Note: the PDK is modified. The flow below ran on IHP SG13G2 with a modified .lib file, in which the cells' delays, pin capacitances and power were randomly rescaled. The results are therefore not those of the original IHP SG13G2. The other PDK files (.lef, .gds, wire RC) are unchanged.

$ cat config.mk
export PLATFORM = ihp-sg13g2
export DESIGN_NAME = ctrl_seq
export DESIGN_NICKNAME = d
export VERILOG_FILES = /design/src/rtl/cpu_pkg.sv /design/src/rtl/ctrl_decode.sv /design/src/rtl/ctrl_seq.sv
export SDC_FILE = /design/constraint.sdc
export NUM_CORES = 1
export LEC_CHECK = 0
export BUFFER_PORTS_ARGS = -buffer_cell sg13g2_buf_2
export CAP_MARGIN = 10
export CORE_AREA = 20 20 83 86
export DETAILED_ROUTE_END_ITERATION = 8
export DIE_AREA = 0 0 103 106
export LIB_FILES = /design/modified/sg13g2_stdcell_typ_1p20V_25C.lib
export PLACE_DENSITY_LB_ADDON = 0.12
export SYNTH_ARGS = -nofsm -noshare
export SYNTH_HDL_FRONTEND = slang
export SYNTH_SLANG_ARGS = --single-unit
$ cat constraint.sdc
create_clock -name clk -period 1 [get_ports clk]
set_input_delay 0.2 -clock clk [delete_from_list [all_inputs] [get_ports clk]]
set_output_delay 0.2 -clock clk [all_outputs]
set_load 0.01 [all_outputs]
$ cat src/rtl/cpu_pkg.sv
`default_nettype none
// ============================================================================
// Module      : cpu_pkg
// Description : Shared opcode, ALU-op and sequencer-state definitions for the
//               bus-based CPU control path.
// Revision    : 1.0 - initial release
// ============================================================================
package cpu_pkg;

    // Opcodes (instr[31:27])
    localparam logic [4:0] C_OP_LD   = 5'b00000;
    localparam logic [4:0] C_OP_LDI  = 5'b00001;
    localparam logic [4:0] C_OP_ST   = 5'b00010;
    localparam logic [4:0] C_OP_ADD  = 5'b00011;
    localparam logic [4:0] C_OP_SUB  = 5'b00100;
    localparam logic [4:0] C_OP_AND  = 5'b00101;
    localparam logic [4:0] C_OP_OR   = 5'b00110;
    localparam logic [4:0] C_OP_ADDI = 5'b01100;
    localparam logic [4:0] C_OP_ANDI = 5'b01101;
    localparam logic [4:0] C_OP_ORI  = 5'b01110;
    localparam logic [4:0] C_OP_BR   = 5'b10010;
    localparam logic [4:0] C_OP_JR   = 5'b10100;
    localparam logic [4:0] C_OP_NOP  = 5'b11010;
    localparam logic [4:0] C_OP_HALT = 5'b11011;

    // ALU operation codes
    localparam logic [3:0] C_ALU_ADD = 4'd0;
    localparam logic [3:0] C_ALU_SUB = 4'd1;
    localparam logic [3:0] C_ALU_AND = 4'd2;
    localparam logic [3:0] C_ALU_OR  = 4'd3;

    typedef enum logic [3:0] {
        RESET, T0, T1, T2, T3, T4, T5, T6, T7, HALT
    } state_t;

    // Instruction families sharing an execute sequence
    typedef enum logic [3:0] {
        CL_RTYPE, CL_IMM, CL_LDI, CL_LD, CL_ST, CL_BR, CL_JR, CL_NOP, CL_HALT
    } op_class_t;

    // Full strobe vector driven by the sequencer
    typedef struct packed {
        logic       run;
        logic [3:0] alu_op;
        logic       pc_out, mar_in, inc_pc, pc_in, mdr_in, mdr_out, ir_in;
        logic       y_in, z_in, zlo_out, c_out, con_in, mem_read, mem_write;
        logic       gra, grb, grc, r_in, r_out, ba_out;
    } ctrl_t;

    // Undefined opcodes fall into the nop family
    function automatic op_class_t classify(input logic [4:0] op);
        case (op)
            C_OP_ADD, C_OP_SUB, C_OP_AND, C_OP_OR: classify = CL_RTYPE;
            C_OP_ADDI, C_OP_ANDI, C_OP_ORI:        classify = CL_IMM;
            C_OP_LDI:                              classify = CL_LDI;
            C_OP_LD:                               classify = CL_LD;
            C_OP_ST:                               classify = CL_ST;
            C_OP_BR:                               classify = CL_BR;
            C_OP_JR:                               classify = CL_JR;
            C_OP_HALT:                             classify = CL_HALT;
            default:                               classify = CL_NOP;
        endcase
    endfunction

    function automatic logic [3:0] alu_sel(input logic [4:0] op);
        case (op)
            C_OP_SUB:            alu_sel = C_ALU_SUB;
            C_OP_AND, C_OP_ANDI: alu_sel = C_ALU_AND;
            C_OP_OR,  C_OP_ORI:  alu_sel = C_ALU_OR;
            default:             alu_sel = C_ALU_ADD;
        endcase
    endfunction

endpackage
`default_nettype wire

$ cat src/rtl/ctrl_decode.sv
`default_nettype none
// ============================================================================
// Module      : ctrl_decode
// Description : Moore output decode: current T-state + opcode -> strobes.
// Revision    : 1.0 - initial release
// ============================================================================
module ctrl_decode
    import cpu_pkg::*;
#(
    parameter int OPW = 5
) (
    input  state_t         i_state,
    input  logic [OPW-1:0] i_opcode,
    input  logic           i_con,
    output ctrl_t          o_ctrl
);

    op_class_t  w_class;
    logic [3:0] w_alu;

    assign w_class = classify(5'(i_opcode));
    assign w_alu   = alu_sel(5'(i_opcode));

    // Strobe decode; anything not named for a state stays 0, ALU defaults to ADD
    always_comb begin
        o_ctrl        = '0;
        o_ctrl.alu_op = C_ALU_ADD;
        o_ctrl.run    = (i_state != RESET) && (i_state != HALT);
        case (i_state)
            T0: begin
                o_ctrl.pc_out = 1'b1; o_ctrl.mar_in = 1'b1;
                o_ctrl.inc_pc = 1'b1; o_ctrl.z_in   = 1'b1;
            end
            T1: begin
                o_ctrl.zlo_out  = 1'b1; o_ctrl.pc_in  = 1'b1;
                o_ctrl.mem_read = 1'b1; o_ctrl.mdr_in = 1'b1;
            end
            T2: begin
                o_ctrl.mdr_out = 1'b1; o_ctrl.ir_in = 1'b1;
            end
            T3: begin
                case (w_class)
                    CL_RTYPE, CL_IMM: begin
                        o_ctrl.grb = 1'b1; o_ctrl.r_out = 1'b1; o_ctrl.y_in = 1'b1;
                    end
                    CL_LDI, CL_LD, CL_ST: begin
                        o_ctrl.grb = 1'b1; o_ctrl.ba_out = 1'b1; o_ctrl.y_in = 1'b1;
                    end
                    CL_BR: begin
                        o_ctrl.gra = 1'b1; o_ctrl.r_out = 1'b1; o_ctrl.con_in = 1'b1;
                    end
                    CL_JR: begin
                        o_ctrl.gra = 1'b1; o_ctrl.r_out = 1'b1; o_ctrl.pc_in = 1'b1;
                    end
                    default: ;
                endcase
            end
            T4: begin
                case (w_class)
                    CL_RTYPE: begin
                        o_ctrl.grc = 1'b1; o_ctrl.r_out = 1'b1;
                        o_ctrl.z_in = 1'b1; o_ctrl.alu_op = w_alu;
                    end
                    CL_IMM: begin
                        o_ctrl.c_out = 1'b1; o_ctrl.z_in = 1'b1; o_ctrl.alu_op = w_alu;
                    end
                    CL_LDI, CL_LD, CL_ST: begin
                        o_ctrl.c_out = 1'b1; o_ctrl.z_in = 1'b1;
                    end
                    CL_BR: begin
                        o_ctrl.pc_out = 1'b1; o_ctrl.y_in = 1'b1;
                    end
                    default: ;
                endcase
            end
            T5: begin
                case (w_class)
                    CL_RTYPE, CL_IMM, CL_LDI: begin
                        o_ctrl.zlo_out = 1'b1; o_ctrl.gra = 1'b1; o_ctrl.r_in = 1'b1;
                    end
                    CL_LD, CL_ST: begin
                        o_ctrl.zlo_out = 1'b1; o_ctrl.mar_in = 1'b1;
                    end
                    CL_BR: begin
                        o_ctrl.c_out = 1'b1; o_ctrl.z_in = 1'b1;
                    end
                    default: ;
                endcase
            end
            T6: begin
                case (w_class)
                    CL_LD: begin
                        o_ctrl.mem_read = 1'b1; o_ctrl.mdr_in = 1'b1;
                    end
                    CL_ST: begin
                        o_ctrl.gra = 1'b1; o_ctrl.r_out = 1'b1; o_ctrl.mdr_in = 1'b1;
                    end
                    CL_BR: begin
                        o_ctrl.zlo_out = 1'b1; o_ctrl.pc_in = i_con;
                    end
                    default: ;
                endcase
            end
            T7: begin
                case (w_class)
                    CL_LD: begin
                        o_ctrl.mdr_out = 1'b1; o_ctrl.gra = 1'b1; o_ctrl.r_in = 1'b1;
                    end
                    CL_ST:   o_ctrl.mem_write = 1'b1;
                    default: ;
                endcase
            end
            default: ;
        endcase
    end

endmodule
`default_nettype wire

$ cat src/rtl/ctrl_seq.sv
`default_nettype none
// ============================================================================
// Module      : ctrl_seq
// Description : Hardwired multi-cycle control sequencer (fetch/decode/execute
//               T-states, memory ready handshake, halt).
// Revision    : 1.0 - initial release
// ============================================================================
module ctrl_seq
    import cpu_pkg::*;
#(
    parameter int OPW  = 5,
    parameter int ALUW = 4
) (
    input  logic            clk,
    input  logic            clear_n,
    input  logic [31:0]     instr,
    input  logic            con,
    input  logic            mem_done,
    output logic            pc_out,
    output logic            mar_in,
    output logic            inc_pc,
    output logic            pc_in,
    output logic            mdr_in,
    output logic            mdr_out,
    output logic            ir_in,
    output logic            y_in,
    output logic            z_in,
    output logic            zlo_out,
    output logic            c_out,
    output logic            con_in,
    output logic            mem_read,
    output logic            mem_write,
    output logic            gra,
    output logic            grb,
    output logic            grc,
    output logic            r_in,
    output logic            r_out,
    output logic            ba_out,
    output logic [ALUW-1:0] alu_op,
    output logic            run
);

    state_t         r_state;
    state_t         w_next;
    op_class_t      w_class;
    logic [OPW-1:0] w_opcode;
    ctrl_t          w_ctrl;
    logic           w_unused_instr;

    // The IR holds the opcode steady for the whole execute phase
    assign w_opcode       = instr[31 -: OPW];
    assign w_class        = classify(5'(w_opcode));
    assign w_unused_instr = ^instr[31-OPW:0];

    // State register; clear_n drops the sequencer into RESET immediately
    always_ff @(posedge clk or negedge clear_n) begin
        if (!clear_n) r_state <= RESET;
        else          r_state <= w_next;
    end

    // Next-state: fixed step order per instruction family, memory waits on mem_done
    always_comb begin
        w_next = r_state;
        case (r_state)
            RESET: w_next = T0;
            T0:    w_next = T1;
            T1:    w_next = mem_done ? T2 : T1;
            T2:    w_next = T3;
            T3: begin
                case (w_class)
                    CL_HALT:       w_next = HALT;
                    CL_JR, CL_NOP: w_next = T0;
                    default:       w_next = T4;
                endcase
            end
            T4:    w_next = T5;
            T5:    w_next = (w_class inside {CL_LD, CL_ST, CL_BR}) ? T6 : T0;
            T6: begin
                case (w_class)
                    CL_LD:   w_next = mem_done ? T7 : T6;
                    CL_ST:   w_next = T7;
                    default: w_next = T0;
                endcase
            end
            T7:    w_next = (w_class == CL_ST && !mem_done) ? T7 : T0;
            HALT:  w_next = HALT;
            default: w_next = RESET;
        endcase
    end

    ctrl_decode #(.OPW(OPW)) u_decode (
        .i_state  (r_state),
        .i_opcode (w_opcode),
        .i_con    (con),
        .o_ctrl   (w_ctrl)
    );

    assign pc_out    = w_ctrl.pc_out;
    assign mar_in    = w_ctrl.mar_in;
    assign inc_pc    = w_ctrl.inc_pc;
    assign pc_in     = w_ctrl.pc_in;
    assign mdr_in    = w_ctrl.mdr_in;
    assign mdr_out   = w_ctrl.mdr_out;
    assign ir_in     = w_ctrl.ir_in;
    assign y_in      = w_ctrl.y_in;
    assign z_in      = w_ctrl.z_in;
    assign zlo_out   = w_ctrl.zlo_out;
    assign c_out     = w_ctrl.c_out;
    assign con_in    = w_ctrl.con_in;
    assign mem_read  = w_ctrl.mem_read;
    assign mem_write = w_ctrl.mem_write;
    assign gra       = w_ctrl.gra;
    assign grb       = w_ctrl.grb;
    assign grc       = w_ctrl.grc;
    assign r_in      = w_ctrl.r_in;
    assign r_out     = w_ctrl.r_out;
    assign ba_out    = w_ctrl.ba_out;
    assign alu_op    = ALUW'(w_ctrl.alu_op);
    assign run       = w_ctrl.run;

endmodule
`default_nettype wire
$ cat ihp-sg13g2_excerpts/config.mk
# From ihp-sg13g2/config.mk (excerpt)
# The design's config.mk overrides what is set with ?=.
export DONT_USE_CELLS += \
sg13g2_lgcp_1 \
sg13g2_sighold \
sg13g2_slgcp_1 \
sg13g2_dfrbp_2
export CORE_MARGIN ?= 17.5
export PLACE_DENSITY ?= 0.65
export MIN_ROUTING_LAYER    ?= Metal2
export MAX_ROUTING_LAYER    ?= Metal5
$ cat ihp-sg13g2_excerpts/tech.lef
# From ihp-sg13g2/lef/sg13g2_tech.lef (excerpt)
LAYER Metal2
  TYPE ROUTING ;
  DIRECTION VERTICAL ;
  PITCH 0.48 ;
  WIDTH 0.20 ;
END Metal2
LAYER Metal3
  TYPE ROUTING ;
  DIRECTION HORIZONTAL ;
  PITCH 0.42 ;
  WIDTH 0.20 ;
END Metal3
LAYER Metal4
  TYPE ROUTING ;
  DIRECTION VERTICAL ;
  PITCH 0.48 ;
  WIDTH 0.20 ;
END Metal4
LAYER Metal5
  TYPE ROUTING ;
  DIRECTION HORIZONTAL ;
  PITCH 0.42 ;
  WIDTH 0.20 ;
END Metal5
# From ihp-sg13g2/lef/sg13g2_stdcell.lef (excerpt)
SITE CoreSite
  CLASS CORE ;
  SIZE 0.48 BY 3.78 ;
END CoreSite
$ cat ihp-sg13g2_excerpts/setRC.tcl
# From ihp-sg13g2/setRC.tcl (excerpt)
# kohm/um and pF/um, for estimates until the routed wires are extracted.
set_layer_rc -layer Metal2 -resistance 2.53519E-03 -capacitance 1.69121E-04
set_layer_rc -layer Metal3 -resistance 1.54329E-03 -capacitance 1.82832E-04
set_layer_rc -layer Metal4 -resistance 6.31424E-04 -capacitance 1.66454E-04
set_layer_rc -layer Metal5 -resistance 6.84051E-04 -capacitance 8.57431E-05
set_wire_rc -signal -resistance 2.07259E-03 -capacitance 1.73072E-04
set_wire_rc -clock -resistance 2.48603E-03 -capacitance 1.44812E-04
$ cat ihp-sg13g2_excerpts/modified/cells.lib
/* modified .lib (not the original values) */
/* An excerpt, not the whole library; the values are the modified ones that the flow read. It holds,
   for a selection of cell families, the type with the most instances after synthesis of the first
   run. Some cells of the worst setup path after synthesis of the first run are included. Delay
   tables are given for some arcs of that path, cut to the rows and columns near its slews and
   loads. The other tables are samples, cut to their first index points. Everything else is left
   out. */
/* /design/modified/sg13g2_stdcell_typ_1p20V_25C.lib (modified) */
library (sg13g2_stdcell_typ_1p20V_25C) {
  delay_model : table_lookup;
  capacitive_load_unit (1,pf);
  leakage_power_unit : "1pW";
  time_unit : "1ns";
  voltage_unit : "1V";
  nom_voltage : 1.2;
  power_lut_template (POWER_7x7ds1) {
    variable_1 : input_transition_time;
    variable_2 : total_output_net_capacitance;
  }
  lu_table_template (TIMING_DELAY_7x7ds1) {
    variable_1 : input_net_transition;
    variable_2 : total_output_net_capacitance;
  }
  power_lut_template (passive_POWER_7x1ds1) {
    variable_1 : input_transition_time;
  }
  cell (sg13g2_a21oi_1) {
    area : 9.072;
    cell_leakage_power : 124.78;
    pin (Y) {
      direction : "output";
      function : "!((A1*A2)+B1)";
      timing () {
        related_pin : "A1";
        timing_sense : negative_unate;
        timing_type : combinational;
        cell_rise (TIMING_DELAY_7x7ds1) {
          index_1 ("0.0186, 0.0966, 0.174");
          index_2 ("0.001, 0.0234");
          values ( \
            "0.041281, 0.157259", \
            "0.0639301, 0.185823", \
            "0.0763282, 0.209838" \
          );
        }
      }
    }
    pin (A1) {
      direction : "input";
      capacitance : 0.00421949;
    }
    pin (A2) {
      direction : "input";
      capacitance : 0.00426929;
    }
    pin (B1) {
      direction : "input";
      capacitance : 0.00402961;
    }
  }
  cell (sg13g2_and3_1) {
    area : 12.7008;
    cell_leakage_power : 142.262;
    pin (X) {
      direction : "output";
      function : "(A*B*C)";
      timing () {
        related_pin : "C";
        timing_sense : positive_unate;
        timing_type : combinational;
        cell_rise (TIMING_DELAY_7x7ds1) {
          index_1 ("0.0966, 0.174");
          index_2 ("0.001, 0.0234");
          values ( \
            "0.07788, 0.122726", \
            "0.0901396, 0.135846" \
          );
        }
      }
    }
    pin (A) {
      direction : "input";
      capacitance : 0.00360072;
    }
    pin (B) {
      direction : "input";
      capacitance : 0.00357046;
    }
    pin (C) {
      direction : "input";
      capacitance : 0.00358192;
    }
  }
  cell (sg13g2_buf_1) {
    area : 7.2576;
    cell_leakage_power : 157.753;
    pin (X) {
      direction : "output";
      function : "A";
    }
    pin (A) {
      direction : "input";
      capacitance : 0.00248973;
    }
  }
  cell (sg13g2_buf_4) {
    area : 14.5152;
    pin (X) {
      direction : "output";
      function : "A";
      timing () {
        related_pin : "A";
        timing_sense : positive_unate;
        timing_type : combinational;
        cell_fall (TIMING_DELAY_7x7ds1) {
          index_1 ("0.0186, 0.0966");
          index_2 ("0.001, 0.0936, 0.156");
          values ( \
            "0.0330956, 0.0671224, 0.0858913", \
            "0.0529179, 0.0874792, 0.106331" \
          );
        }
      }
    }
    pin (A) {
      direction : "input";
      capacitance : 0.00407237;
    }
  }
  cell (sg13g2_dfrbpq_1) {
    area : 48.9888;
    cell_leakage_power : 413.518;
    pin (Q) {
      direction : "output";
      function : "IQ";
      timing () {
        related_pin : "CLK";
        timing_sense : non_unate;
        timing_type : rising_edge;
        cell_rise (TIMING_DELAY_7x7ds1) {
          index_1 ("0.0186, 0.0966");
          index_2 ("0.001, 0.0234");
          values ( \
            "0.0969134, 0.137365", \
            "0.120207, 0.161015" \
          );
        }
      }
    }
    pin (CLK) {
      direction : "input";
      capacitance : 0.00288047;
      internal_power () {
        rise_power (passive_POWER_7x1ds1) {
          index_1 ("0.0186, 0.0966, 0.174");
          values ( \
            "0.00916884, 0.00884821, 0.00887013" \
          );
        }
      }
    }
    pin (D) {
      direction : "input";
      capacitance : 0.0014764;
    }
    pin (RESET_B) {
      direction : "input";
      capacitance : 0.00529013;
    }
    ff (IQ,IQN) {
      clear : "RESET_B'";
      clocked_on : "CLK";
      next_state : "D";
    }
  }
  cell (sg13g2_inv_1) {
    area : 5.4432;
    cell_leakage_power : 93.2447;
    pin (Y) {
      direction : "output";
      function : "!(A)";
      timing () {
        related_pin : "A";
        timing_sense : negative_unate;
        timing_type : combinational;
        cell_rise (TIMING_DELAY_7x7ds1) {
          index_1 ("0.0186, 0.0966");
          index_2 ("0.001, 0.0234, 0.039");
          values ( \
            "0.0191252, 0.0789541, 0.119167", \
            "0.0370451, 0.118462, 0.160278" \
          );
        }
      }
    }
    pin (A) {
      direction : "input";
      capacitance : 0.00286745;
    }
  }
  cell (sg13g2_mux2_1) {
    area : 18.144;
    cell_leakage_power : 307.924;
    pin (X) {
      direction : "output";
      function : "(!S*A0)+(S*A1)";
      timing () {
        related_pin : "A0";
        timing_sense : positive_unate;
        timing_type : combinational;
        cell_rise (TIMING_DELAY_7x7ds1) {
          index_1 ("0.0186, 0.0966");
          index_2 ("0.001, 0.0234, 0.039");
          values ( \
            "0.0505456, 0.0957274, 0.124127", \
            "0.0732667, 0.118661, 0.147123" \
          );
        }
      }
    }
    pin (A0) {
      direction : "input";
      capacitance : 0.00272494;
    }
    pin (A1) {
      direction : "input";
      capacitance : 0.00282692;
    }
    pin (S) {
      direction : "input";
      capacitance : 0.0049493;
    }
  }
  cell (sg13g2_nand2b_1) {
    area : 9.072;
    cell_leakage_power : 141.48;
    pin (Y) {
      direction : "output";
      function : "!(!A_N*B)";
    }
    pin (A_N) {
      direction : "input";
      capacitance : 0.00325116;
    }
    pin (B) {
      direction : "input";
      capacitance : 0.00438679;
    }
  }
  cell (sg13g2_nand4_1) {
    area : 10.8864;
    pin (Y) {
      direction : "output";
      function : "!(A*B*C*D)";
      timing () {
        related_pin : "D";
        timing_sense : negative_unate;
        timing_type : combinational;
        cell_fall (TIMING_DELAY_7x7ds1) {
          index_1 ("0.0186, 0.0966");
          index_2 ("0.001, 0.0234");
          values ( \
            "0.0464555, 0.146098", \
            "0.0609246, 0.162392" \
          );
        }
      }
    }
    pin (A) {
      direction : "input";
      capacitance : 0.00416299;
    }
    pin (B) {
      direction : "input";
      capacitance : 0.00436499;
    }
    pin (C) {
      direction : "input";
      capacitance : 0.00439215;
    }
    pin (D) {
      direction : "input";
      capacitance : 0.00434904;
    }
  }
  cell (sg13g2_nor2_1) {
    area : 7.2576;
    cell_leakage_power : 99.5082;
    pin (Y) {
      direction : "output";
      function : "!(A+B)";
      internal_power () {
        related_pin : "B";
        rise_power (POWER_7x7ds1) {
          index_1 ("0.0186, 0.0966, 0.174");
          index_2 ("0.001, 0.0234");
          values ( \
            "0.00178203, 0.00211535", \
            "0.00171549, 0.00191327", \
            "0.00183842, 0.00189563" \
          );
        }
      }
    }
    pin (A) {
      direction : "input";
      capacitance : 0.00443939;
    }
    pin (B) {
      direction : "input";
      capacitance : 0.00426183;
    }
  }
  cell (sg13g2_nor3_1) {
    area : 9.072;
    pin (Y) {
      direction : "output";
      function : "!(A+B+C)";
      timing () {
        related_pin : "A";
        timing_sense : negative_unate;
        timing_type : combinational;
        cell_rise (TIMING_DELAY_7x7ds1) {
          index_1 ("0.0186, 0.0966, 0.174");
          index_2 ("0.001, 0.0234");
          values ( \
            "0.0522013, 0.187409", \
            "0.0695912, 0.206029", \
            "0.0801523, 0.220784" \
          );
        }
      }
    }
    pin (A) {
      direction : "input";
      capacitance : 0.00439603;
    }
    pin (B) {
      direction : "input";
      capacitance : 0.0044125;
    }
    pin (C) {
      direction : "input";
      capacitance : 0.00423219;
    }
  }
  cell (sg13g2_o21ai_1) {
    area : 9.072;
    cell_leakage_power : 121.574;
    pin (Y) {
      direction : "output";
      function : "!((A1+A2)*B1)";
      timing () {
        related_pin : "A1";
        timing_sense : negative_unate;
        timing_type : combinational;
        cell_rise (TIMING_DELAY_7x7ds1) {
          index_1 ("0.0186, 0.0966");
          index_2 ("0.001, 0.0234");
          values ( \
            "0.05481, 0.183374", \
            "0.0781856, 0.209946" \
          );
        }
      }
      internal_power () {
        related_pin : "B1";
        rise_power (POWER_7x7ds1) {
          index_1 ("0.0186, 0.0966, 0.174");
          index_2 ("0.001, 0.0234");
          values ( \
            "0.0017434, 0.00227209", \
            "0.00158552, 0.00202911", \
            "0.00173816, 0.0018802" \
          );
        }
      }
    }
    pin (A1) {
      direction : "input";
      capacitance : 0.00411329;
    }
    pin (A2) {
      direction : "input";
      capacitance : 0.00407553;
    }
    pin (B1) {
      direction : "input";
      capacitance : 0.00391575;
    }
  }
  cell (sg13g2_or2_1) {
    area : 9.072;
    cell_leakage_power : 194.173;
    pin (X) {
      direction : "output";
      function : "(A+B)";
      timing () {
        related_pin : "A";
        timing_sense : positive_unate;
        timing_type : combinational;
        cell_rise (TIMING_DELAY_7x7ds1) {
          index_1 ("0.0186, 0.0966, 0.174");
          index_2 ("0.001, 0.0234");
          values ( \
            "0.049039, 0.106437", \
            "0.0813714, 0.139224", \
            "0.102222, 0.160832" \
          );
        }
      }
    }
    pin (A) {
      direction : "input";
      capacitance : 0.00241938;
    }
    pin (B) {
      direction : "input";
      capacitance : 0.00225118;
    }
  }
  cell (sg13g2_tielo) {
    area : 7.2576;
    cell_leakage_power : 61.8974;
    pin (L_LO) {
      direction : "output";
      function : "0";
    }
  }
  cell (sg13g2_xnor2_1) {
    area : 14.5152;
    cell_leakage_power : 177.238;
    pin (Y) {
      direction : "output";
      function : "!(A^B)";
      timing () {
        related_pin : "A";
        timing_sense : non_unate;
        timing_type : combinational;
        cell_rise (TIMING_DELAY_7x7ds1) {
          index_1 ("0.0186, 0.0966");
          index_2 ("0.001, 0.0234, 0.039");
          values ( \
            "0.0304618, 0.104392, 0.154754", \
            "0.0458852, 0.122406, 0.172972" \
          );
        }
      }
    }
    pin (A) {
      direction : "input";
      capacitance : 0.0069148;
    }
    pin (B) {
      direction : "input";
      capacitance : 0.00625862;
    }
  }
}
# results with the modified .lib
* After elaboration in Yosys (flattened, before gate mapping) *
Memories as Yosys holds them, arrays and structs flattened.
Cells that the tools add are included.

storage, ports and cells
  register bits = 4
  ROM bits = 256
  input bits = 36
  output and inout bits = 25
  logic and storage cells = 91
  memories kept = 2

memories
  name              depth  width  rd ports  clocked after memory_dff  wr ports  RTL line       source
  (name not given)  32     4      1         0                         0         cpu_pkg.sv:52  case (op)
  (name not given)  32     4      1         0                         0         cpu_pkg.sv:52

operators by class
  eq/ne operators = 27
  muxes and demuxes = 43
  reduce and logical (&&, ||, !) cells = 18

operators by type and width
  operator                                             number
  equality test 4 x 3 -> 1 bit, second input constant  11
  case mux 4 bit (10 select lines)                     1
  2-to-1 mux 1 bit                                     21
  equality test 4 x 2 -> 1 bit, second input constant  5
  case mux 1 bit (2 select lines)                      8
  case mux 4 bit (2 select lines)                      2
  equality test 5 x 3 -> 1 bit, second input constant  3
  equality test 4 bit, second input constant           3
  case mux 1 bit (3 select lines)                      4
  OR reduction 2 bit                                   6
  equality test 5 x 4 -> 1 bit, second input constant  2
  equality test 4 x 1 -> 1 bit, second input constant  2
  zero test 4 bit                                      2
  2-to-1 mux 4 bit                                     2
  OR reduction 4 bit                                   2
  case mux 2 bit (3 select lines)                      1
  OR reduction 3 bit                                   2
  OR reduction 5 bit                                   1
  2-to-1 mux 2 bit                                     2
  != test 4 bit, second input constant                 1
  case mux 1 bit (4 select lines)                      1
  nonzero test 4 bit                                   1
  2-to-1 mux 3 bit                                     1
  nonzero test 3 bit                                   1
  2 further kinds                                      3

* Logic depth before layout (Yosys ltp) *
Gate-level depths: netlist of the first run.

  depth in word-level cells = 5
  mapped depth = 5
  mapped depth without buffers = 4

* Hierarchy *
Synthesis of the first run repeated with hierarchy kept, for this count alone.

second synthesis, totals
  cells, all modules = 159
  area total of the unflattened synthesis = 1736.2 µm²

by module, submodules not included
  module       times used  cells each  area each (µm²)  sequential area each (µm²)
  ctrl_decode  1           112         1097.6           0.0
  ctrl_seq     1           47          638.7            196.0

* Worst setup path after synthesis of the first run *
No wires, ideal clock.

  path kind = input port to output port
  start = in instr[27]
  end = out pc_in
  data arrival time = 672 ps
  required time = 800 ps
  setup slack = 128 ps
  cell stages on the path = 5
  buffers on the path = 1
  cells stage by stage = buf_4 nor3_1 and3_1 nand4_1 a21oi_1

on the way
  longest elaborated chain between the ends = 4
  elaborated cells between the ends (all ways) = 6
  those cells by class = eq/ne (2); mux (3); memory (1)

RTL lines
  item                                             RTL line                              source
  start: declaration                               ctrl_seq.sv:16                        input logic [31:0] instr,
  memory read (32 x 4 bit) *                       --
  equality test 4 x 3 -> 1 bit (on tied branches)  ctrl_decode.sv:91, ctrl_decode.sv:42
  2-to-1 mux 1 bit (on tied branches)              ctrl_decode.sv:91, ctrl_decode.sv:42
  case mux 1 bit (3 select lines) *                ctrl_decode.sv:29                     case (i_state)
  end: declaration                                 ctrl_seq.sv:22                        output logic pc_in,

Every way passes the cells marked *; elsewhere a longest branch is shown, timed or not.

* Final worst setup path of the first run *
Same ends and word-level chain as after synthesis.

* The excerpt's cells in the synthesized netlist of the first run *
cells by type
  cell              number  area of all instances (µm²)
  nor2_1            15      108.9
  o21ai_1           14      127.0
  a21oi_1           12      108.9
  nand2b_1          12      108.9
  inv_1             10      54.4
  nor3_1            9       81.6
  buf_1             7       50.8
  dfrbpq_1          4       196.0
  and3_1            3       38.1
  nand4_1           3       32.7
  or2_1             3       27.2
  buf_4             2       29.0
  mux2_1            1       18.1
  xnor2_1           1       14.5
  tielo             1       7.3
  other types (13)  43      437.3
  all cells         140     1440.6

* Worst setup path after synthesis of the first run, arc by arc *
No wires, ideal clock.

start of the path
  path kind = input port to output port
  arrival at the input port = 0.2000 ns

arcs
  cell     arc      transitions   input transition (ns)  load (pF)  arc delay (ns)  arrival at the output (ns)
  buf_4    A -> X   fall -> fall  0.0000                 0.0422     0.0434          0.2434
  nor3_1   A -> Y   fall -> rise  0.0243                 0.0155     0.1410          0.3844
  and3_1   C -> X   rise -> rise  0.1556                 0.0178     0.1214          0.5058
  nand4_1  D -> Y   rise -> fall  0.0527                 0.0043     0.0674          0.5732
  a21oi_1  A1 -> Y  fall -> rise  0.0533                 0.0100     0.0990          0.6722

at the end point
  data arrival time = 0.6722 ns
  required time = 0.8000 ns
  setup slack = 0.1278 ns

# results with the modified .lib
==> results of run 1 <==
-- cell usage after synthesis --
cell / number / area [sq um]
or4_1: 1 / 14.5
nor3_1: 9 / 81.6
a21o_1: 3 / 38.1
nand2_1: 11 / 79.8
nor2b_1: 5 / 45.4
o21ai_1: 14 / 127
xnor2_1: 1 / 14.5
xor2_1: 1 / 14.5
buf_8: 1 / 23.6
nand4_1: 3 / 32.7
buf_1: 7 / 50.8
buf_4: 2 / 29.0
dfrbpq_1: 4 / 196
nand2b_1: 12 / 109
inv_1: 10 / 54.4
nand3b_1: 1 / 12.7
a221oi_1: 2 / 29.0
tielo: 1 / 7.26
buf_2: 2 / 18.1
nand3_1: 7 / 63.5
nor4_1: 5 / 54.4
a21oi_1: 12 / 109
nor2_1: 15 / 109
and3_1: 3 / 38.1
or3_1: 2 / 25.4
or2_1: 3 / 27.2
mux2_1: 1 / 18.1
and2_1: 2 / 18.1
-- logic make-up after synthesis --
group,after synthesis,share of synthesized area
AND/OR/NAND/NOR,79,0.494
AO/OA/AOI/OAI,31,0.210
multiplexers,1,0.0126
buffers and inverters,22,0.122
other,1,0.00504
flip-flops,4,0.136
XOR/XNOR,2,0.0202
-- worst reg2reg max path, stage by stage, from the launching register on --
cell,delay (ps)
dfrbpq_1,140
buf_1,90
inv_1,110
a221oi_1,170
a21o_1,120
-- layer usage --
layer   vias to the layer above  global-route usage  routed length, um
Metal4                        0                   0                 71
Metal1                      572                   -                  -
Metal3                       16              0.0774               1690
Metal2                      473               0.146               2300
Metal5                        -                   0                  0
-- per-stage QoR --
stage               utilization  power, mW  hold WS (ps)  std cells  setup slack (ps)
floorplan                     -      0.938           237        141               128
global placement          0.468       1.29           243        182              76.6
detailed placement        0.468       1.29           248        182              72.3
CTS                       0.475       1.40           241        185              70.7
global route              0.475       1.51           245        185              23.9
finish                    0.475       1.39           241        185              81.5
-- how the worst max path moves through the flow --
stage	startpoint	endpoint	slack, ps	cells after the start
floorplan	instr[27]	pc_in	130	5
global placement	instr[27]	pc_in	80	6
detailed placement	instr[27]	mem_read	70	7
CTS	instr[27]	mem_read	70	7
global route	instr[27]	pc_in	20	6
finish	instr[27]	pc_in	80	6
-- final cells by class --
| type | count | area (sq um) | share of cell area |
|---|---|---|---|
| Tie cell | 2 | 14.5 | 0.00809 |
| Clock buffer | 3 | 27.2 | 0.0152 |
| Multi-Input combinational cell | 113 | 1060 | 0.592 |
| Inverter | 10 | 54.4 | 0.0303 |
| Timing Repair Buffer | 53 | 441 | 0.246 |
| Sequential cell | 4 | 196 | 0.109 |
-- power groups by stage --
stage               Combinational (mW)  Clock [mW]  Sequential (mW)
finish                           0.990      0.0964            0.304
global route                      1.09       0.104            0.315
CTS                              0.993      0.0990            0.305
detailed placement               0.987           0            0.306
global placement                 0.981           0            0.306
floorplan                        0.661           0            0.278
==> results.py, run 1 <==
metrics = {
    "setup_path": {
        "critPathLaunchType": "primary input",
        "crit_top_cell": "buf_2",
        "rr_worst_depth": 4,
        "path_max_fanout": 8,
        "crit_slowest_cell": "nor3_1",
        "worstSetupPathType": "in2out",
        "cp_slowest_stage_delay_ps": 130,
        "critPathTopFamily": "simple AND/OR/NAND/NOR gates",
        "crit_required_ps": 800,
        "path_buf_inv": 2,
        "cp.arrival_ps": 720,
        "worst_setup_path_end_kind": "output pin",
        "crit_chain": "buf_2 -> nor3_1 -> and3_1 -> nand4_1 -> a21oi_1 -> buf_2",
        "r2r-start": "r_state[3]",
        "r2r-end": "r_state[0]",
        "reg2reg_slack_ps": 280,
    },
    "timing": {
        "drv_fanout": 0,
        "max_freq_mhz": 1090,
        "period_needed_ps": 918,
        "final-setup-viol-count": 0,
        "maxSlewHeadroom": 0.933,
        "rsz0062_at_grt": "false",
        "slew_violations": 0,
        "skew_ps": 0.403,
        "setup_tns_ps": 0,
        "hold_violations": 0,
        "tightest_slew_ps": 169,
        "period_share": 0.918,
    },
    "floorplan": {
        "dieWidth_um": 103,
        "io_pins": 61,
        "tap_cells": 0,
        "initial_core_util": 0.382,
        "coreArea_sq_mm": 0.00377,
        "num_rows": 16,
        "die-area_sq_mm": 0.0109,
        "die_h_um": 106,
    },
    "layout": {
        "largest_register_ffs": 4,
        "area_growth_pct": 24.6,
        "antennaDiodeCount": 0,
        "final_cell_mix": "buf_2, buf_1, nor2_1, o21ai_1",
        "num-nets-final": 223,
        "reg_top3": "r_state x4",
        "nFillCells": 281,
        "drive_above_1_share": 0.184,
        "top_register": "r_state",
        "final_common_cell": "buf_2",
        "stdcell_area_sq_mm": 0.00179,
    },
    "grt": {
        "grt_max_degree": 9,
        "first_global_vias": 1148,
        "grt_usage": 0.0532,
        "grt.overflow.total": 0,
        "antenna_found_initial": 0,
        "grt_pass1_wl_um": 6700,
    },
    "drt": {
        "first_pass_iters": 4,
        "vias_per_cell": 5.74,
        "wire_per_inst_um": 22.0,
        "drc_errors": 0,
        "dr.first_iter.drc_count": 64,
        "detail-route-antenna-nets": 0,
        "wl_um": 4070,
        "via_count": 1061,
    },
    "power_and_ir_drop": {
        "p_sw_frac": 0.505,
        "power_frac_seq": 0.219,
        "ir_worst_vdd_mv": 3.12,
        "p_leak_nw": 136,
        "clkPwrFrac": 0.069,
        "pwr-share-comb": 0.712,
        "switchingPower_mw": 0.702,
        "p_int_mw": 0.688,
        "p_per_area_mw_per_mm2": 775,
    },
    "clock_network": {
        "cts-root-buf": "buf_2",
        "cts_tree": "built",
        "cts_buffer_depth": 2,
        "postCtsSetupBuffers": 0,
        "insertion_delay_ps": 70,
        "holdBufCountCts": 0,
        "ctsHtreeMaxLevel": 1,
        "clkTransAtPathRegs_ps": 10,
        "clkSinkCount": 4,
        "post_cts_resized": 0,
        "cts_buffers": 3,
    },
    "synth": {
        "syn_area_sq_mm": 0.00144,
        "ys_types": 28,
        "synth_warnings": 1,
        "syn_inst": 140,
        "ys_seq_elements": 4,
        "ys_seq_area_frac": 0.136,
        "syn_avg_cell_area_sq_um": 10.3,
    },
    "flow_run": {
        "drv_cap": 0,
    },
    "placed_design": {
        "port_buffers": 31,
        "dpl-instance-area_sq_mm": 0.00177,
        "post-dp-hpwl_um": 3440,
        "gp_congestion": 0.518,
    },
    "status": {
        "status": "complete, no violations",
    },
    "worst_hold_path": {
        "hp-class": "in2async",
    },
}
(Power assumes the default switching activity.)
==> run 2, diff against run 1 <==
--- a/config.mk
+++ b/config.mk
@@ -5,13 +5,15 @@
 export SDC_FILE = /design/constraint.sdc
 export NUM_CORES = 1
 export LEC_CHECK = 0
-export BUFFER_PORTS_ARGS = -buffer_cell sg13g2_buf_2
+export BUFFER_PORTS_ARGS = -buffer_cell sg13g2_buf_4
 export CAP_MARGIN = 10
 export CORE_AREA = 20 20 83 86
 export DETAILED_ROUTE_END_ITERATION = 8
 export DIE_AREA = 0 0 103 106
 export LIB_FILES = /design/modified/sg13g2_stdcell_typ_1p20V_25C.lib
+export MAX_ROUTING_LAYER = Metal4
 export PLACE_DENSITY_LB_ADDON = 0.12
+export REMOVE_ABC_BUFFERS = 1
 export SYNTH_ARGS = -nofsm -noshare
 export SYNTH_HDL_FRONTEND = slang
 export SYNTH_SLANG_ARGS = --single-unit
# results with the modified .lib
==> run 2 against run 1 <==
Effect of this change:
- global-route usage increased by 1.9 points
- combinational power increased by 13%
- routed wire length decreased by 3.4%
- clock skew about the same
- count of clock-buffer cells in the layout unchanged
- critical path depth unchanged
- sequential power decreased by 9.5%
- largest cell class unchanged
==> results.py, run 2 (synthesis results as in run 1) <==
metrics = {
    "timing": {
        "period_needed_ps": 930,
        "hold_violations": 0,
        "final-setup-viol-count": 0,
        "drv_fanout": 0,
        "slew_violations": 0,
        "tightest_slew_ps": 177,
        "max_freq_mhz": 1080,
        "maxSlewHeadroom": 0.929,
        "rsz0062_at_grt": "false",
        "skew_ps": 0.449,
        "period_share": 0.930,
        "setup_tns_ps": 0,
    },
    "drt": {
        "wire_per_inst_um": 21.5,
        "drc_errors": 0,
        "via_count": 1052,
        "wl_um": 3930,
        "first_pass_iters": 4,
        "detail-route-antenna-nets": 0,
        "dr.first_iter.drc_count": 42,
        "vias_per_cell": 5.75,
    },
    "placed_design": {
        "dp_cells": 180,
        "post-dp-hpwl_um": 3340,
        "port_buffers": 31,
        "gp_congestion": 0.630,
    },
    "clock_network": {
        "insertion_delay_ps": 70,
        "clkSinkCount": 4,
        "cts-root-buf": "buf_2",
        "cts_tree": "built",
        "postCtsSetupBuffers": 0,
        "cts_buffers": 3,
        "clkTransAtPathRegs_ps": 20,
        "cts_buffer_depth": 2,
        "ctsHtreeMaxLevel": 1,
    },
    "layout": {
        "nFillCells": 250,
        "fin_cells": 183,
        "reg_top3": "r_state x4",
        "drive_above_1_share": 0.197,
        "num-nets-final": 221,
        "area_growth_pct": 36.1,
        "final_common_cell": "buf_4",
        "final_cell_mix": "buf_4, buf_1, nor2_1, o21ai_1",
        "top_register": "r_state",
        "largest_register_ffs": 4,
        "antennaDiodeCount": 0,
    },
    "status": {
        "status": "complete, no violations",
    },
    "grt": {
        "grt.overflow.total": 0,
        "grt_max_degree": 9,
        "grt_use_metal3": 0.0737,
        "globalRoutemetal4Util": 0,
        "grt.metal2_usage": 0.142,
        "grt_usage": 0.0720,
        "grt_pass1_wl_um": 6470,
        "antenna_found_initial": 0,
        "busiest_layer": "Metal2",
        "first_global_vias": 1086,
    },
    "floorplan": {
        "coreArea_sq_mm": 0.00377,
        "num_rows": 16,
        "die-area_sq_mm": 0.0109,
        "dieWidth_um": 103,
        "die_h_um": 106,
        "tap_cells": 0,
        "io_pins": 61,
        "initial_core_util": 0.382,
    },
    "setup_path": {
        "worstSetupPathType": "in2out",
        "cp.arrival_ps": 730,
        "critPathLaunchType": "primary input",
        "crit_required_ps": 800,
        "critPathLaunch": "instr[29]",
        "worst_setup_path_end_kind": "output pin",
        "path_max_fanout": 8,
        "r2r-start": "r_state[3]",
    },
    "power_and_ir_drop": {
        "clkPwrFrac": 0.064,
        "ir_worst_vdd_mv": 7.65,
        "p_per_area_mw_per_mm2": 758,
        "power_frac_seq": 0.185,
        "switchingPower_mw": 0.696,
        "p_int_mw": 0.791,
        "pwr-share-comb": 0.751,
        "p_sw_frac": 0.468,
        "p_leak_nw": 135,
    },
    "worst_hold_path": {
        "hp-class": "in2async",
    },
    "flow_run": {
        "drv_cap": 0,
    },
}
run 2: changes by cell type in the layout (fill, tap and decap cells not counted):
cell / delta
buf_4: +31
buf_1: -3
nor4_1: -1
buf_2: -30
nor4_2: +1
run 2: repair_timing:
item	4_1_cts	5_1_grt
hold endpoints to repair	0	0
gates resized for setup	0	1
hold buffers	0	0
endpoints found under the setup margin	0	3
run 2: routing by layer:
metal   vias up  routed length, um
Metal4        0                 39
Metal1      565                  -
Metal5        -                  0
Metal2      472               2210
Metal3       15               1680
run 2: worst paths after layout:
path	to	slack (ps)	depth (start not counted)
worst max-delay path	gra	70	6
worst min-delay path	r_state[0]	240	1
worst max register to register	r_state[0]	310	4
worst min register to register	r_state[3]	260	2
max in group asynchronous	r_state[1]	750	1
min in group clk	r_state[3]	260	2
run 2: cell type report:
class	instances	area, sq um	share of cell area
multi-input cells	113	1070	0.547
repair buffers	51	597	0.304
flip-flops and latches	4	196	0.0999
inverters	10	54.4	0.0278
clock buffers	3	27.2	0.0139
tie cells	2	14.5	0.00740
run 2: metrics by stage:
step           utilization  hold slack, ps  total power [mW]  instance area [sq um]  worst slack, ps
2_1_floorplan            -             258             0.883                   1330              176
3_3_place_gp         0.510             257              1.39                   1920             26.4
3_5_place_dp         0.510             257              1.40                   1920             15.9
4_1_cts              0.517             237              1.50                   1950             14.3
5_1_grt              0.520             233              1.62                   1960             30.5
6_report             0.520             239              1.49                   1960             69.9
run 2: worst max-delay path: stages:
cell     delay [ps]
buf_4            40
or4_1           210
nor4_2          130
inv_1            70
nand4_1          30
buf_4            50
run 2: power by group through the flow:
stage | Clock [mW] | Sequential [mW] | Combinational (mW)
2_1_floorplan | 0 | 0.354 | 0.529
3_3_place_gp | 0 | 0.274 | 1.11
3_5_place_dp | 0 | 0.276 | 1.12
4_1_cts | 0.100 | 0.275 | 1.13
5_1_grt | 0.110 | 0.277 | 1.23
6_report | 0.0954 | 0.275 | 1.12
==> run 3, diff against run 2 <==
--- a/config.mk
+++ b/config.mk
@@ -7,9 +7,9 @@
 export LEC_CHECK = 0
 export BUFFER_PORTS_ARGS = -buffer_cell sg13g2_buf_4
 export CAP_MARGIN = 10
-export CORE_AREA = 20 20 83 86
+export CORE_MARGIN = 25
+export CORE_UTILIZATION = 25
 export DETAILED_ROUTE_END_ITERATION = 8
-export DIE_AREA = 0 0 103 106
 export LIB_FILES = /design/modified/sg13g2_stdcell_typ_1p20V_25C.lib
 export MAX_ROUTING_LAYER = Metal4
 export PLACE_DENSITY_LB_ADDON = 0.12
# results with the modified .lib
==> run 3 against run 2 <==
Effect of this change:
- utilization is 15 points lower
- sequential cell count stayed put
- design area is 3.2% higher
- via count is 2.8% higher
- routed wire length is 14% higher
- maximum frequency is 2.3% lower
- combinational power hardly changed
- first-iteration DRC count is 38% higher
- power is 6.3% higher
- clock power is 55% higher
- sequential share of layout area is 0.31 points lower
- critical path depth stayed put
==> results.py, run 3 (synthesis results as in run 1) <==
metrics = {
    "clock_network": {
        "cts_buffer_depth": 2,
        "clkTransAtPathRegs_ps": 10,
        "postCtsSetupBuffers": 0,
        "clkSinkCount": 4,
        "insertion_delay_ps": 80,
        "cts_buffers": 3,
        "cts-root-buf": "buf_4",
        "ctsHtreeMaxLevel": 1,
        "cts_tree": "built",
        "holdBufCountCts": 0,
    },
    "layout": {
        "area_growth_pct": 40.6,
        "antennaDiodeCount": 0,
        "drive_above_1_share": 0.197,
        "nFillCells": 390,
        "reg_top3": "r_state x4",
        "num-nets-final": 226,
        "final_cell_mix": "buf_4, buf_1, nor2_1, o21ai_1",
        "final_common_cell": "buf_4",
        "largest_register_ffs": 4,
        "top_register": "r_state",
        "fin_cells": 188,
    },
    "setup_path": {
        "path_max_fanout": 6,
        "worstSetupPathType": "in2out",
        "cp.arrival_ps": 750,
        "crit_top_cell": "buf_4",
        "path_buf_inv": 3,
        "crit_slowest_cell": "or4_1",
        "critPathTopFamily": "simple AND/OR/NAND/NOR gates",
        "worst_setup_path_end_kind": "output pin",
        "critPathLaunch": "instr[30]",
        "crit_required_ps": 800,
        "cp_slowest_stage_delay_ps": 240,
        "crit_chain": "buf_4 -> or4_1 -> nor4_2 -> inv_1 -> nand4_1 -> buf_4",
        "r2r-start": "r_state[3]",
        "critPathLaunchType": "primary input",
    },
    "drt": {
        "vias_per_cell": 5.75,
        "drc_errors": 0,
        "first_pass_iters": 4,
        "wl_um": 4500,
        "wire_per_inst_um": 23.9,
        "detail-route-antenna-nets": 0,
        "via_count": 1081,
        "dr.first_iter.drc_count": 58,
    },
    "power_and_ir_drop": {
        "p_per_area_mw_per_mm2": 781,
        "pwr-share-comb": 0.709,
        "p_leak_nw": 239,
        "power_frac_seq": 0.197,
        "ir_worst_vdd_mv": 4.77,
        "p_sw_frac": 0.460,
        "p_int_mw": 0.854,
        "clkPwrFrac": 0.094,
        "switchingPower_mw": 0.726,
    },
    "floorplan": {
        "tap_cells": 0,
        "dieWidth_um": 126,
        "die_h_um": 126,
        "initial_core_util": 0.266,
        "io_pins": 61,
        "num_rows": 19,
        "die-area_sq_mm": 0.0159,
        "coreArea_sq_mm": 0.00541,
    },
    "placed_design": {
        "port_buffers": 31,
        "gp_congestion": 0.669,
        "dp_cells": 185,
        "place_ws_ps": -17.3,
        "post-dp-hpwl_um": 3900,
    },
    "grt": {
        "grt_pass1_wl_um": 7370,
        "grt.overflow.total": 0,
        "antenna_found_initial": 0,
        "busiest_layer": "Metal2",
        "globalRoutemetal4Util": 0,
        "grt.metal2_usage": 0.0958,
        "grt_max_degree": 9,
        "first_global_vias": 1200,
        "grt_use_metal3": 0.0685,
        "grt_usage": 0.0560,
    },
    "timing": {
        "hold_violations": 0,
        "max_freq_mhz": 1050,
        "final-setup-viol-count": 0,
        "period_needed_ps": 952,
        "setup_ws_ps": 48.1,
        "rsz0062_at_grt": "false",
        "skew_ps": 0.118,
        "tightest_slew_ps": 177,
        "period_share": 0.952,
        "slew_violations": 0,
        "setup_tns_ps": 0,
        "maxSlewHeadroom": 0.929,
        "drv_fanout": 0,
    },
    "status": {
        "status": "complete, no violations",
    },
    "flow_run": {
        "drv_cap": 0,
    },
    "worst_hold_path": {
        "hp-class": "in2async",
    },
}
## run 3: changes by cell type in the layout (fill, tap and decap cells not counted), sizes merged
cell  before  now
buf       54   59
## run 3: area by class of cell
cell class / count / area, sq um / share of cell area
multi-input cells: 113 / 1080 / 0.535
inverters: 10 / 54.4 / 0.0269
repair buffers: 56 / 633 / 0.313
tie cells: 2 / 14.5 / 0.00717
clock buffers: 3 / 43.5 / 0.0215
flip-flops and latches: 4 / 196 / 0.0968
## run 3: worst paths after layout
path                               to  slack [ps]  cells after the start
setup / recovery                  gra          50                      6
hold / removal             r_state[3]         230                      1
setup reg to reg           r_state[0]         320                      4
hold reg to reg            r_state[1]         270                      3
max in group asynchronous  r_state[1]         760                      1
min in group clk           r_state[1]         270                      3
## run 3: through the flow
stage          hold slack (ps)  cell area (sq um)  utilization  power [mW]
4_1_cts                    227               2010        0.372        1.60
3_5_place_dp               269               1960        0.362        1.44
2_1_floorplan              258               1330            -       0.883
5_1_grt                    225               2020        0.374        1.73
3_3_place_gp               282               1960        0.362        1.44
6_report                   228               2020        0.374        1.58
## run 3: power by group through the flow
stage / Sequential, mW / Combinational [mW] / Clock (mW)
floorplan: 0.354 / 0.529 / 0
global placement: 0.315 / 1.13 / 0
detailed placement: 0.313 / 1.12 / 0
CTS: 0.313 / 1.14 / 0.151
global route: 0.323 / 1.24 / 0.163
finish: 0.311 / 1.12 / 0.148
## run 3: worst reg2reg max path, stage by stage, from the launching register on
cell	delay, ps
dfrbpq_1	150
buf_1	90
inv_1	100
a221oi_1	150
a21o_1	110
## run 3: layer usage
layer,share of wire,wire [um]
Metal4,0.018,79
Metal5,0,0
Metal3,0.49,2180
Metal2,0.50,2240
## run 3: what timing repair did
item	CTS	global route
pin swaps	0	1
resized for setup	1	1
endpoints found under the setup margin	2	2
